--- src/rtl/demux_scheduler.sv ---
// One-entry holding stage that steers each accepted word to a single output lane,
// chosen round-robin or by the word's destination field, with delivery count and stall flag.
module demux_scheduler #(
    parameter int WIDTH      = 8,
    parameter int NUM_OUT    = 4,
    parameter int STALL_MAX  = 15,
    localparam int SELW      = $clog2(NUM_OUT)
) (
    input  logic                       clk,
    input  logic                       reset,
    input  logic                       in_valid,
    output logic                       in_ready,
    input  logic [WIDTH-1:0]           in_data,
    input  logic [SELW-1:0]            in_dest,
    input  logic                       rr_mode,
    output logic [NUM_OUT-1:0]         out_valid,
    input  logic [NUM_OUT-1:0]         out_ready,
    output logic [NUM_OUT*WIDTH-1:0]   out_data,
    output logic [SELW-1:0]            sel,
    output logic [15:0]                word_cnt,
    output logic                       stall
);

    localparam logic [0:0] IDLE = 1'b0;
    localparam logic [0:0] HOLD = 1'b1;

    logic [0:0]      state_p0;
    logic            tgt_rr_p0;
    logic [SELW-1:0] rr_ptr_p0;
    logic [7:0]      stall_cnt_p0;

    logic            xfer;
    logic            capture;
    logic [SELW-1:0] rr_next;
    logic [SELW-1:0] tgt_next;

    function automatic logic [7:0] sat_inc(input logic [7:0] c);
        sat_inc = (c == 8'hFF) ? c : c + 8'd1;
    endfunction

    function automatic logic [NUM_OUT-1:0] lane_onehot(input logic [SELW-1:0] idx);
        logic [NUM_OUT-1:0] v;
        v      = '0;
        v[idx] = 1'b1;
        return v;
    endfunction

    function automatic logic [NUM_OUT*WIDTH-1:0] lane_place(input logic [SELW-1:0] idx,
                                                            input logic [WIDTH-1:0] d);
        logic [NUM_OUT*WIDTH-1:0] r;
        r = '0;
        r[int'(idx)*WIDTH +: WIDTH] = d;
        return r;
    endfunction

    // in_ready follows the target lane's ready combinationally so a full buffer
    // can hand off and refill in the same cycle.
    always_comb begin
        xfer     = (state_p0 == HOLD) && out_ready[sel];
        in_ready = (state_p0 == IDLE) || xfer;
        capture  = in_valid && in_ready;
        rr_next  = (xfer && tgt_rr_p0) ? sel + SELW'(1) : rr_ptr_p0;
        tgt_next = rr_mode ? rr_next : in_dest;
    end

    // p0: holding register, lane outputs and bookkeeping
    always_ff @(posedge clk) begin
        if (reset) begin
            state_p0     <= IDLE;
            sel          <= '0;
            tgt_rr_p0    <= 1'b0;
            rr_ptr_p0    <= '0;
            word_cnt     <= '0;
            stall_cnt_p0 <= '0;
            stall        <= 1'b0;
            out_valid    <= '0;
            out_data     <= '0;
        end else begin
            rr_ptr_p0 <= rr_next;

            if (capture) begin
                state_p0  <= HOLD;
                sel       <= tgt_next;
                tgt_rr_p0 <= rr_mode;
                out_valid <= lane_onehot(tgt_next);
                out_data  <= lane_place(tgt_next, in_data);
            end else if (xfer) begin
                state_p0  <= IDLE;
                sel       <= '0;
                tgt_rr_p0 <= 1'b0;
                out_valid <= '0;
                out_data  <= '0;
            end

            // A refill without a hand-off never clears the stall state.
            if (xfer) begin
                word_cnt     <= word_cnt + 16'd1;
                stall_cnt_p0 <= '0;
                stall        <= 1'b0;
            end else if (state_p0 == HOLD) begin
                stall_cnt_p0 <= sat_inc(stall_cnt_p0);
                if (int'(stall_cnt_p0) >= STALL_MAX) stall <= 1'b1;
            end
        end
    end

endmodule

--- config.mk ---
export PLATFORM = asap7
export DESIGN_NAME = demux_scheduler
export DESIGN_NICKNAME = d
export VERILOG_FILES = /design/src/rtl/demux_scheduler.sv
export SDC_FILE = /design/constraint.sdc
export NUM_CORES = 1
export LEC_CHECK = 0
export ABC_AREA = 1
export BUFFER_PORTS_ARGS = -buffer_cell BUFx3_ASAP7_75t_R
export CAP_MARGIN = 0
export CORE_AREA = 1.2 1.2 14.7 9.6
export CORNER = TC
export DETAILED_ROUTE_END_ITERATION = 8
export DIE_AREA = 0 0 15.9 10.8
export PLACE_DENSITY = 0.82
export SLEW_MARGIN = 20
export SYNTH_ARGS = -nofsm -noshare
export SYNTH_HDL_FRONTEND = slang
export SYNTH_SLANG_ARGS = --single-unit
--- constraint.sdc ---
# times in ps, capacitances in fF
create_clock -name clk -period 880 [get_ports clk]
set_clock_uncertainty 5 [all_clocks]
set_input_delay 44 -clock clk [delete_from_list [all_inputs] [get_ports clk]]
set_output_delay 44 -clock clk [all_outputs]
set_load 1 [all_outputs]
--- asap7_excerpts/config.mk ---
# Excerpt of asap7/config.mk
# The design's config.mk overrides what is set with ?=.
export DONT_USE_CELLS          = *x1p*_ASAP7* *xp*_ASAP7*
export DONT_USE_CELLS          += SDF* ICG*
export MIN_ROUTING_LAYER       ?= M2
export MIN_CLK_ROUTING_LAYER   ?= M4
export MAX_ROUTING_LAYER       ?= M7
--- asap7_excerpts/tech.lef ---
# Excerpt of asap7/lef/asap7_tech_1x_201209.lef
LAYER M1
  TYPE ROUTING ;
  DIRECTION VERTICAL ;
  PITCH 0.036 ;
  WIDTH 0.018 ;
END M1
LAYER M2
  TYPE ROUTING ;
  DIRECTION HORIZONTAL ;
  WIDTH 0.018 ;
  PITCH 0.045 0.036 ;
END M2
LAYER M3
  TYPE ROUTING ;
  DIRECTION VERTICAL ;
  PITCH 0.036 ;
  WIDTH 0.018 ;
END M3
LAYER M4
  TYPE ROUTING ;
  DIRECTION HORIZONTAL ;
  PITCH 0.048 ;
  WIDTH 0.024 ;
END M4
LAYER M5
  TYPE ROUTING ;
  DIRECTION VERTICAL ;
  PITCH 0.048 ;
  WIDTH 0.024 ;
END M5
LAYER M6
  TYPE ROUTING ;
  DIRECTION HORIZONTAL ;
  PITCH 0.064 ;
  WIDTH 0.032 ;
END M6
LAYER M7
  TYPE ROUTING ;
  DIRECTION VERTICAL ;
  PITCH 0.064 ;
  WIDTH 0.032 ;
  TYPE ROUTING ;
  DIRECTION VERTICAL ;
END M7
# Excerpt of asap7/lef/asap7sc7p5t_28_R_1x_220121a.lef
SITE asap7sc7p5t
  CLASS CORE ;
  SIZE 0.054 BY 0.270 ;
END asap7sc7p5t
--- asap7_excerpts/setRC.tcl ---
# Excerpt of asap7/setRC.tcl
# Resistance in kohm and capacitance in fF, per um of wire. Final timing uses extracted values instead.
set_layer_rc -layer M2 -resistance 4.62311E-02 -capacitance 1.84542E-01
set_layer_rc -layer M3 -resistance 3.63251E-02 -capacitance 1.53955E-01
set_layer_rc -layer M4 -resistance 2.03083E-02 -capacitance 1.89434E-01
set_layer_rc -layer M5 -resistance 1.93005E-02 -capacitance 1.71593E-01
set_layer_rc -layer M6 -resistance 1.18619E-02 -capacitance 1.76146E-01
set_layer_rc -layer M7 -resistance 1.25311E-02 -capacitance 1.47030E-01
set_wire_rc -signal -resistance 3.23151E-02 -capacitance 1.73323E-01
set_wire_rc -clock -resistance 5.13971E-02 -capacitance 1.44549E-01
--- asap7_excerpts/cells.lib ---
/* Parts of the Liberty data used for synthesis and timing (excerpt, values as in the source).
   Cells: for some kinds of gate, the type with the most total area after synthesis of run 1. It
   also covers part of the worst setup path after synthesis of run 1. Delay tables are given for
   some arcs of that path, cut to the rows and columns near its slews and loads. The other tables
   are samples, cut to their first index points. All files have the units and conditions of the
   first. Everything else is left out. */
/* asap7/lib/NLDM/asap7sc7p5t_AO_RVT_TT_nldm_211120.lib.gz */
library (asap7sc7p5t_AO_RVT_TT_nldm_211120) {
  delay_model : table_lookup;
  capacitive_load_unit (1,ff);
  leakage_power_unit : "1pW";
  time_unit : "1ps";
  voltage_unit : "1V";
  input_threshold_pct_fall : 50;
  input_threshold_pct_rise : 50;
  nom_temperature : 25;
  nom_voltage : 0.7;
  output_threshold_pct_fall : 50;
  output_threshold_pct_rise : 50;
  slew_lower_threshold_pct_fall : 10;
  slew_lower_threshold_pct_rise : 10;
  slew_upper_threshold_pct_fall : 90;
  slew_upper_threshold_pct_rise : 90;
  operating_conditions (PVT_0P7V_25C) {
    process : 1;
    temperature : 25;
    voltage : 0.7;
  }
  lu_table_template (delay_template_7x7_x1) {
    variable_1 : input_net_transition;
    variable_2 : total_output_net_capacitance;
  }
  cell (AOI21x1_ASAP7_75t_R) {
    area : 0.11664;
    leakage_power () {
      value : 126.959;
    }
    pin (Y) {
      direction : output;
      function : "(!A1 * !B) + (!A2 * !B)";
      max_capacitance : 23.04;
      timing () {
        related_pin : "A2";
        timing_sense : negative_unate;
        timing_type : combinational;
        cell_rise (delay_template_7x7_x1) {
          index_1 ("10, 20, 40");
          index_2 ("0.36, 0.72");
          values ( \
            "10.205, 11.6247", \
            "12.4691, 14.1163", \
            "15.6743, 17.6764" \
          );
        }
      }
    }
    pin (A1) {
      direction : input;
      capacitance : 1.11252;
    }
    pin (A2) {
      direction : input;
      capacitance : 0.963289;
    }
    pin (B) {
      direction : input;
      capacitance : 1.13437;
    }
  }
}
/* asap7/lib/NLDM/asap7sc7p5t_INVBUF_RVT_TT_nldm_220122.lib.gz */
library (asap7sc7p5t_INVBUF_RVT_TT_nldm_211120) {
  lu_table_template (delay_template_7x7_x1) {
    variable_1 : input_net_transition;
    variable_2 : total_output_net_capacitance;
  }
  cell (BUFx6f_ASAP7_75t_R) {
    area : 0.1458;
    pin (Y) {
      direction : output;
      function : "A";
      max_capacitance : 184.32;
      timing () {
        related_pin : "A";
        timing_sense : positive_unate;
        timing_type : combinational;
        cell_rise (delay_template_7x7_x1) {
          index_1 ("10, 20, 40");
          index_2 ("5.76, 11.52, 23.04, 46.08");
          values ( \
            "18.8364, 23.095, 31.0416, 46.5694", \
            "22.1322, 26.3731, 34.3126, 49.7557", \
            "27.1907, 31.4782, 39.4574, 54.9336" \
          );
        }
      }
    }
    pin (A) {
      direction : input;
      capacitance : 1.20287;
    }
  }
}
/* asap7/lib/NLDM/asap7sc7p5t_SEQ_RVT_TT_nldm_220123.lib */
library (asap7sc7p5t_SEQ_RVT_TT_nldm_220123) {
  lu_table_template (delay_template_7x7) {
    variable_1 : input_net_transition;
    variable_2 : total_output_net_capacitance;
  }
  power_lut_template (passive_power_template_7x1) {
    variable_1 : input_transition_time;
  }
  cell (DFFHQNx1_ASAP7_75t_R) {
    area : 0.2916;
    leakage_power () {
      value : 229.737;
    }
    pin (QN) {
      direction : output;
      function : "IQN";
      max_capacitance : 46.08;
      timing () {
        related_pin : "CLK";
        timing_sense : non_unate;
        timing_type : rising_edge;
        cell_rise (delay_template_7x7) {
          index_1 ("5, 10");
          index_2 ("0.72, 1.44");
          values ( \
            "46.8856, 51.7585", \
            "48.6113, 53.4897" \
          );
        }
      }
    }
    pin (CLK) {
      direction : input;
      capacitance : 0.474736;
      internal_power () {
        when : "(!D * !QN)";
        fall_power (passive_power_template_7x1) {
          index_1 ("5, 10");
          values ( \
            "0.573837, 0.570405" \
          );
        }
      }
    }
    pin (D) {
      direction : input;
      capacitance : 0.558822;
    }
    ff (IQN,IQNN) {
      clocked_on : "CLK";
      next_state : "!D";
    }
  }
}
/* asap7/lib/NLDM/asap7sc7p5t_SIMPLE_RVT_TT_nldm_211120.lib.gz */
library (asap7sc7p5t_SIMPLE_RVT_TT_nldm_211120) {
  lu_table_template (delay_template_7x7_x1) {
    variable_1 : input_net_transition;
    variable_2 : total_output_net_capacitance;
  }
  cell (AND2x2_ASAP7_75t_R) {
    area : 0.08748;
    pin (Y) {
      direction : output;
      function : "(A * B)";
      max_capacitance : 92.16;
      timing () {
        related_pin : "A";
        timing_sense : positive_unate;
        timing_type : combinational;
        cell_rise (delay_template_7x7_x1) {
          index_1 ("5, 10, 20");
          index_2 ("1.44, 2.88, 5.76");
          values ( \
            "19.6216, 23.2398, 29.5261", \
            "20.8447, 24.452, 30.7625", \
            "23.1758, 26.7769, 33.0713" \
          );
        }
      }
    }
    pin (A) {
      direction : input;
      capacitance : 0.483326;
    }
    pin (B) {
      direction : input;
      capacitance : 0.526322;
    }
  }
  cell (NAND3x1_ASAP7_75t_R) {
    area : 0.16038;
    leakage_power () {
      value : 116.986;
    }
    pin (Y) {
      direction : output;
      function : "(!A) + (!B) + (!C)";
      max_capacitance : 46.08;
    }
    pin (A) {
      direction : input;
      capacitance : 1.29358;
    }
    pin (B) {
      direction : input;
      capacitance : 1.26033;
    }
    pin (C) {
      direction : input;
      capacitance : 1.208;
    }
  }
}
# == Use of the excerpt's cells after synthesis of run 1 ==
# synth_cells_by_type
lib_cell,count,total_area_um2
DFFHQNx1,67,19.537
AOI21x1,58,6.765
NAND3x1,33,5.293
AND2x2,9,0.787
BUFx6f,5,0.729
other types (25),254,20.470
all cells,426,53.582

# == Slew, load and delay along the worst setup path after synthesis of run 1 ==
# OpenSTA, ideal clock, no wires.
# synth_path_start
path_type,register -> register
launch_clock_arrival_ps,0.0
# synth_arcs
lib_cell,pins,edges,input_slew_ps,load_cap_fF,cell_delay_ps,out_arrival_ps
DFFHQNx1,CLK -> QN,rise -> rise,0.0,1.20,48.4,48.4
BUFx6f,A -> Y,rise -> rise,22.5,9.13,25.3,73.7
AND2x2,A -> Y,rise -> rise,17.8,2.08,24.3,97.9
NOR2x1,A -> Y,rise -> fall,14.6,0.59,11.5,109.4
OR4x1,A -> Y,fall -> fall,11.1,2.10,39.9,149.3
NAND2x1,A -> Y,fall -> rise,24.3,1.57,20.7,170.0
AO21x1,A1 -> Y,rise -> rise,23.5,1.20,22.8,192.8
BUFx6f,A -> Y,rise -> rise,15.5,10.87,24.4,217.2
BUFx6f,A -> Y,rise -> rise,20.2,11.64,26.5,243.8
NAND3x1,C -> Y,rise -> fall,21.4,0.96,12.8,256.6
AOI21x1,A2 -> Y,fall -> rise,17.6,0.56,12.8,269.4
# synth_capture
t_arrival_ps,269.4
required_ps,853.5
path_slack_ps,584.1

==> results.ini, run 1 <==
[outcome]
outcome=finished clean

[min_path]
hp-class=primary input to register
hold_start=in_data[7]
holdPathEnd=out_data[23]
min_path_cells=3

[synth]
yosys.area.top_type=DFFHQNx1
ys.flop_type=DFFHQNx1
avgSynthCellArea_um2=0.1258
yosys-top-cells-area=DFFHQNx1, AOI21x1, NAND3x1
ys_ff_latch=67
synth_most_common_cell=INVx1
syn_nets=444
synth_cell_types=30
synthArstFlopShare=0
yosysSeqAreaShare=0.3646
synth.top_cell.area_share=0.3646
syn_inst=426
synth_common_cells=INVx1, DFFHQNx1, NAND2x1, AOI21x1, NAND3x1
syn-cell-area_um2=53.58
synth_warnings=1

[critical_path]
r2r_cells=8
crit_arrival_ps=487
path_cells=OAI21x1 -> NOR2x2 -> OAI21x1 -> OAI21x1 -> NAND2x1 -> AO21x1 -> NAND3x1 -> AOI21x1
path_delay_family=compound AO/OA/AOI/OAI gates
worstSetupStartpointType=register
path_common_cell=OAI21x1
required_ps=919
worst-path-buf-inv=0
slowest_stage=AO21x1
rrSetupSlack_ps=432
reg2reg_to=out_data[7]
path_class=register to register
end_kind=register
r2r-start=sel[1]
max_stage_delay_ps=113
crit_fanout=18

[drt]
final_antenna_net_count=0
vias_per_cell=6.563
wire_per_inst_um=1.844
drtIter0Drc=79
drcViolationCount=0
totalWireLength_mm=1.005
drt-pass1-iter-count=3
via_count=3577

[clock_tree]
clk_latency_ps=62
h-tree-depth=3
root_buffer=BUFx4
clkTransAtPathRegs_ps=20
cts_sinks=67
cts_made_buffers=9
cts_tree=done
clockBufferDepth=2

[placed_design]
portBuffers=73
hpwlAfterDp_um=780
globalplace.congestion=0.5223

[floorplan]
coreArea_um2=108.9
die_y_um=10.80
start_util=0.4920
io_pins=74
die_x_um=15.90
fp-row-count=30
dieArea_um2=171.7

[timing]
tightest_slew_ps=228.7
finalCriticalPeriod_ps=447.6
finalSetupViolations=0
drv_slew=0
final.period_utilization=0.5086
final.setup.tns_ps=0
fmax_ghz=2.234
grt_setup_unrepaired=false
hold_violations=0
relSlewSlack=0.2854

[finish]
nNetsFinal=500
area_delta_synth_final_pct=12.60
utilization=0.5539
num_antenna_cells=0
layout-drive-gt1-share=0.2536

[global_route]
grt_pass1_wl_mm=1.625
m2_usage=0.1867
use_m3=0.1194
grt_pass1_vias=3351
busiest_layer=M2
track_usage=0.07593
grt_start_max_net_pins=50
grt_overflow=0
grt_use_m4=0.04285

[pwr]
leakagePower_nw=56.58
vdd_drop_max_mv=0.6631
power_density_nw_per_um2=2823

[run]
maxCapViolations=0

[per-stage QoR]
stage	instance area [µm²]	worst slack, ps	hold WS, ps	instances	power [mW]
global route	60.33	416.2	6.525	545	0.1755
CTS	60.33	432.8	7.950	545	0.1712
detailed placement	58.98	442.2	53.23	530	0.1213
global placement	58.68	445.2	52.60	528	0.1208
finish	60.33	432.4	9.619	545	0.1703
floorplan	53.58	584.1	49.69	426	0.1183
[layout by cell type (no fill, tap or decap), drive strengths merged, types with 11 or more instances in the layout]
| cell | n |
|---|---|
| AO21 | 11 |
| OA21 | 12 |
| AND3 | 16 |
| DFFHQN | 67 |
| BUF | 90 |
| INV | 77 |
| AOI21 | 58 |
| NOR2 | 21 |
| NAND3 | 33 |
| NAND2 | 62 |
| OAI21 | 11 |
[what timing repair did]
item / in CTS / in global routing
setup endpoints to repair: 0 / 0
hold buffers: 1 / 0
gates resized for setup: 0 / 0
setup buffers: 0 / 0
hold endpoints to repair: 1 / 0
[sequential cells by signal (all words and copies together) (netlist names)]
name,cells
out_data,32
out_valid,4
rr_ptr_p0,2
sel,2
stall,1
stall_cnt_p0,8
state_p0,1
tgt_rr_p0,1
word_cnt,16
[power by group]
group / switching [mW] / internal, mW
sequential: 0.00130 / 0.0921
clock: 0.0288 / 0.0239
combinational: 0.0167 / 0.00750
total: 0.0468 / 0.123
[worst max-delay path by stage]
stage	start	end	slack (ps)	depth (start not counted)
after floorplan	sel[1]	out_data[0]	584	10
after global placement	sel[1]	sel[1]	445	8
after detailed placement	sel[1]	out_data[1]	442	8
after CTS	sel[1]	out_data[1]	433	8
after global routing	sel[1]	out_data[20]	416	8
final	sel[1]	out_data[7]	432	8
[logic make-up after synthesis]
family,synth area share
flops,0.3646
compound gates,0.1965
xor+xnor,0.005986
simple gates,0.3110
buf+inv,0.1219
[layout make-up]
class / count / area [µm²]
fill: 552 / 48.58
multi-input combinational: 251 / 27.53
sequential: 67 / 19.54
timing repair buffer: 76 / 6.751
inverter: 77 / 3.485
tap: 60 / 1.750
clock buffer: 14 / 1.283
[metal layers]
metal / wire length [µm] / part of all wire
M3: 403 / 0.40
M2: 434 / 0.43
M4: 125 / 0.12
M7: 0 / 0
M6: 0 / 0
M5: 41 / 0.041
[worst reg2reg max path, stage delays in order (launching register included)]
cell	delay, ps
DFFHQNx1	90
OAI21x1	36
NOR2x2	17
OAI21x1	68
OAI21x1	33
NAND2x1	25
AO21x1	113
NAND3x1	27
AOI21x1	16
(Power assumes the default switching activity.)
==> run 2, diff against run 1 <==
--- a/config.mk
+++ b/config.mk
@@ -12,7 +12,7 @@
 export CORNER = TC
 export DETAILED_ROUTE_END_ITERATION = 8
 export DIE_AREA = 0 0 15.9 10.8
-export PLACE_DENSITY = 0.82
+export PLACE_DENSITY = 0.84
 export SLEW_MARGIN = 20
 export SYNTH_ARGS = -nofsm -noshare
 export SYNTH_HDL_FRONTEND = slang
==> constraint.sdc (replaced) <==
# times in ps, capacitances in fF
create_clock -name clk -period 380 [get_ports clk]
set_clock_uncertainty 5 [all_clocks]
set_input_delay 19 -clock clk [delete_from_list [all_inputs] [get_ports clk]]
set_output_delay 19 -clock clk [all_outputs]
set_load 1 [all_outputs]
==> run 2 against run 1 <==
Compared with the run above: sequential share of layout area fell by 1.3 points; clock power rose to 3.5 times the previous value; wire length rose by 2.6%; sequential power rose by 130%; worst setup slack got worse by 410 ps; core utilization rose by 2.4 points; sequential cell count did not move; die area did not move; non-clock buffer count rose by 23; critical path depth rose by 2; critical path type unchanged; highest routed layer unchanged.
==> results.ini, run 2 (synthesized netlist as in run 1, its figures left out) <==
[placed_design]
dp_cells=536  ; was 530
globalplace.congestion=0.5664  ; was 0.5223
hpwlAfterDp_um=785.2  ; was 780 µm
portBuffers=73  ; unchanged
dp_slack_ps=30.55  ; was 442.2 ps
dpl_cell_area_um2=59.44  ; was 58.98 µm²

[pwr]
p_clk_frac=0.400  ; was 0.309
leakagePower_nw=59.92  ; was 56.58 nW
p_sw_uw=118.3  ; was 46.75 µW
p_seq_frac=0.467  ; was 0.549
p_comb_frac=0.133  ; was 0.142
power_density_nw_per_um2=7338  ; was 2823 nW/µm²
power_switching_share=0.2559  ; was 0.2745
internal_power_uw=343.9  ; was 123.5 µW
power_uw=462.3  ; was 170.3 µW
vdd_drop_max_mv=2.322  ; was 0.6631 mV

[global_route]
grt_use_m4=0.03475  ; was 0.04285
grt_overflow=0  ; unchanged
m2_usage=0.1913  ; was 0.1867
busiest_layer=M2  ; unchanged
use_m3=0.1274  ; was 0.1194
grt_start_max_net_pins=28  ; was 50
track_usage=0.07668  ; was 0.07593
grt_pass1_wl_mm=1.660  ; was 1.625 mm
grt_pass1_vias=3469  ; was 3351

[timing]
fmax_ghz=2.781  ; was 2.234 GHz
hold_violations=0  ; unchanged
relSlewSlack=0.6021  ; was 0.2854
final.period_utilization=0.9464  ; was 0.5086
grt_setup_unrepaired=false  ; unchanged
holdWs_ps=1.802  ; was 9.619 ps
drv_slew=0  ; unchanged
worst_slack_ps=20.38  ; was 432.4 ps
tightest_slew_ps=127.3  ; was 228.7 ps
finalSetupViolations=0  ; unchanged
final.setup.tns_ps=0  ; unchanged
finalCriticalPeriod_ps=359.6  ; was 447.6 ps

[drt]
drtIter0Drc=65  ; was 79
final_antenna_net_count=0  ; unchanged
drt-pass1-iter-count=4  ; was 3
vias_per_cell=6.502  ; was 6.563
wire_per_inst_um=1.809  ; was 1.844 µm
drcViolationCount=0  ; unchanged
totalWireLength_mm=1.031  ; was 1.005 mm
via_count=3706  ; was 3577

[finish]
fin_area_um2=63.00  ; was 60.33 µm²
layout-drive-gt1-share=0.2922  ; was 0.2536
largest_reg_flops=32  ; unchanged
num_antenna_cells=0  ; unchanged
mostFrequentLayoutCells=BUFx3, INVx1, DFFHQNx1, NAND2x1, AOI21x1  ; was INVx1, BUFx3, DFFHQNx1, NAND2x1, AOI21x1
final_common_cell=BUFx3  ; was INVx1
area_delta_synth_final_pct=17.58  ; was 12.60%
final_cells=570  ; was 545
utilization=0.5784  ; was 0.5539
regMostFlops=out_data  ; unchanged
nNetsFinal=523  ; was 500
reg_top3=out_data (32), word_cnt (16), stall_cnt_p0 (8)  ; unchanged

[critical_path]
worstSetupStartpointType=register  ; unchanged
worst-path-buf-inv=2  ; was 0
max_stage_delay_ps=87  ; was 113 ps
path_common_cell=OAI21x1  ; unchanged
path_delay_family=compound AO/OA/AOI/OAI gates  ; unchanged
path_class=register to register  ; unchanged
required_ps=426  ; was 919 ps
path_cells=OAI21x1 -> NOR2x2 -> OAI21x1 -> OAI21x1 -> NAND2x1 -> AO21x1 -> BUFx3 -> NAND3x1 -> AOI21x1 -> BUFx2  ; was OAI21x1 -> NOR2x2 -> OAI21x1 -> OAI21x1 -> NAND2x1 -> AO21x1 -> NAND3x1 -> AOI21x1
crit_fanout=18  ; unchanged
r2r_cells=10  ; was 8
rrSetupSlack_ps=20  ; was 432 ps
slowest_stage=DFFHQNx2  ; was AO21x1
r2r-start=sel[1]  ; unchanged
end_kind=register  ; unchanged
crit_arrival_ps=406  ; was 487 ps
reg2reg_to=out_data[6]  ; was out_data[7]

[clock_tree]
clockBufferDepth=2  ; unchanged
h-tree-depth=3  ; unchanged
cts_sinks=67  ; unchanged
cts_tree=done  ; unchanged
cts_setup_buffers=0  ; unchanged
clkTransAtPathRegs_ps=23  ; was 20 ps
clk_latency_ps=63  ; was 62 ps
root_buffer=BUFx4  ; unchanged
cts_made_buffers=9  ; unchanged

[floorplan]
die_y_um=10.80  ; unchanged
io_pins=74  ; unchanged
fp-row-count=30  ; unchanged
dieArea_um2=171.7  ; unchanged
coreArea_um2=108.9  ; unchanged
die_x_um=15.90  ; unchanged
start_util=0.4920  ; unchanged

[min_path]
hp-class=primary input to register  ; unchanged
holdPathEnd=out_data[20]  ; was out_data[23]
hold_start=in_data[4]  ; was in_data[7]
min_path_cells=4  ; was 3

[outcome]
outcome=finished clean  ; unchanged

[run]
maxCapViolations=0  ; unchanged

run 2: power by group through the flow:
stage / registers (mW) / logic [mW] / clock network (mW)
after floorplan: 0.224 / 0.0501 / 0
after global placement: 0.225 / 0.0580 / 0
after detailed placement: 0.225 / 0.0586 / 0
after CTS: 0.216 / 0.0613 / 0.187
after global routing: 0.216 / 0.0646 / 0.193
final: 0.216 / 0.0615 / 0.185
run 2: worst min-delay path, delay by kind of cell:
family | cells | cell delay (ps)
simple gates | 1 | 18
compound gates | 1 | 11
buf+inv | 2 | 36
run 2: area by class of cell:
class | instances | area, µm²
clock buffers | 15 | 2.158
clock inverters | 1 | 0.07290
fillers | 542 | 45.91
inverters | 77 | 3.485
multi-input cells | 251 | 27.53
flip-flops and latches | 67 | 19.55
well taps | 60 | 1.750
repair buffers | 99 | 8.456
run 2: worst max path at each step:
| stage | start | end | slack, ps | cells after the start |
|---|---|---|---|---|
| floorplan | sel[1] | out_data[0] | 84 | 10 |
| global placement | sel[1] | sel[1] | 34 | 9 |
| detailed placement | sel[1] | sel[1] | 31 | 9 |
| CTS | sel[1] | out_data[7] | 12 | 10 |
| global route | sel[1] | out_data[6] | 4 | 10 |
| finish | sel[1] | out_data[6] | 20 | 10 |
run 2: layer usage:
| metal | part of all wire | wire length (µm) | vias up |
|---|---|---|---|
| M1 | - | - | 1496 |
| M2 | 0.42 | 435 | 1944 |
| M3 | 0.42 | 433 | 222 |
| M4 | 0.12 | 124 | 44 |
| M5 | 0.036 | 37 | 0 |
| M6 | 0 | 0 | 0 |
| M7 | 0 | 0 | - |
run 2: repair_timing:
item | 4_1_cts | 5_1_grt
resized for setup | 0 | 1
endpoints found under the hold margin | 42 | 3
endpoints found under the setup margin | 0 | 2
hold buffers | 15 | 3
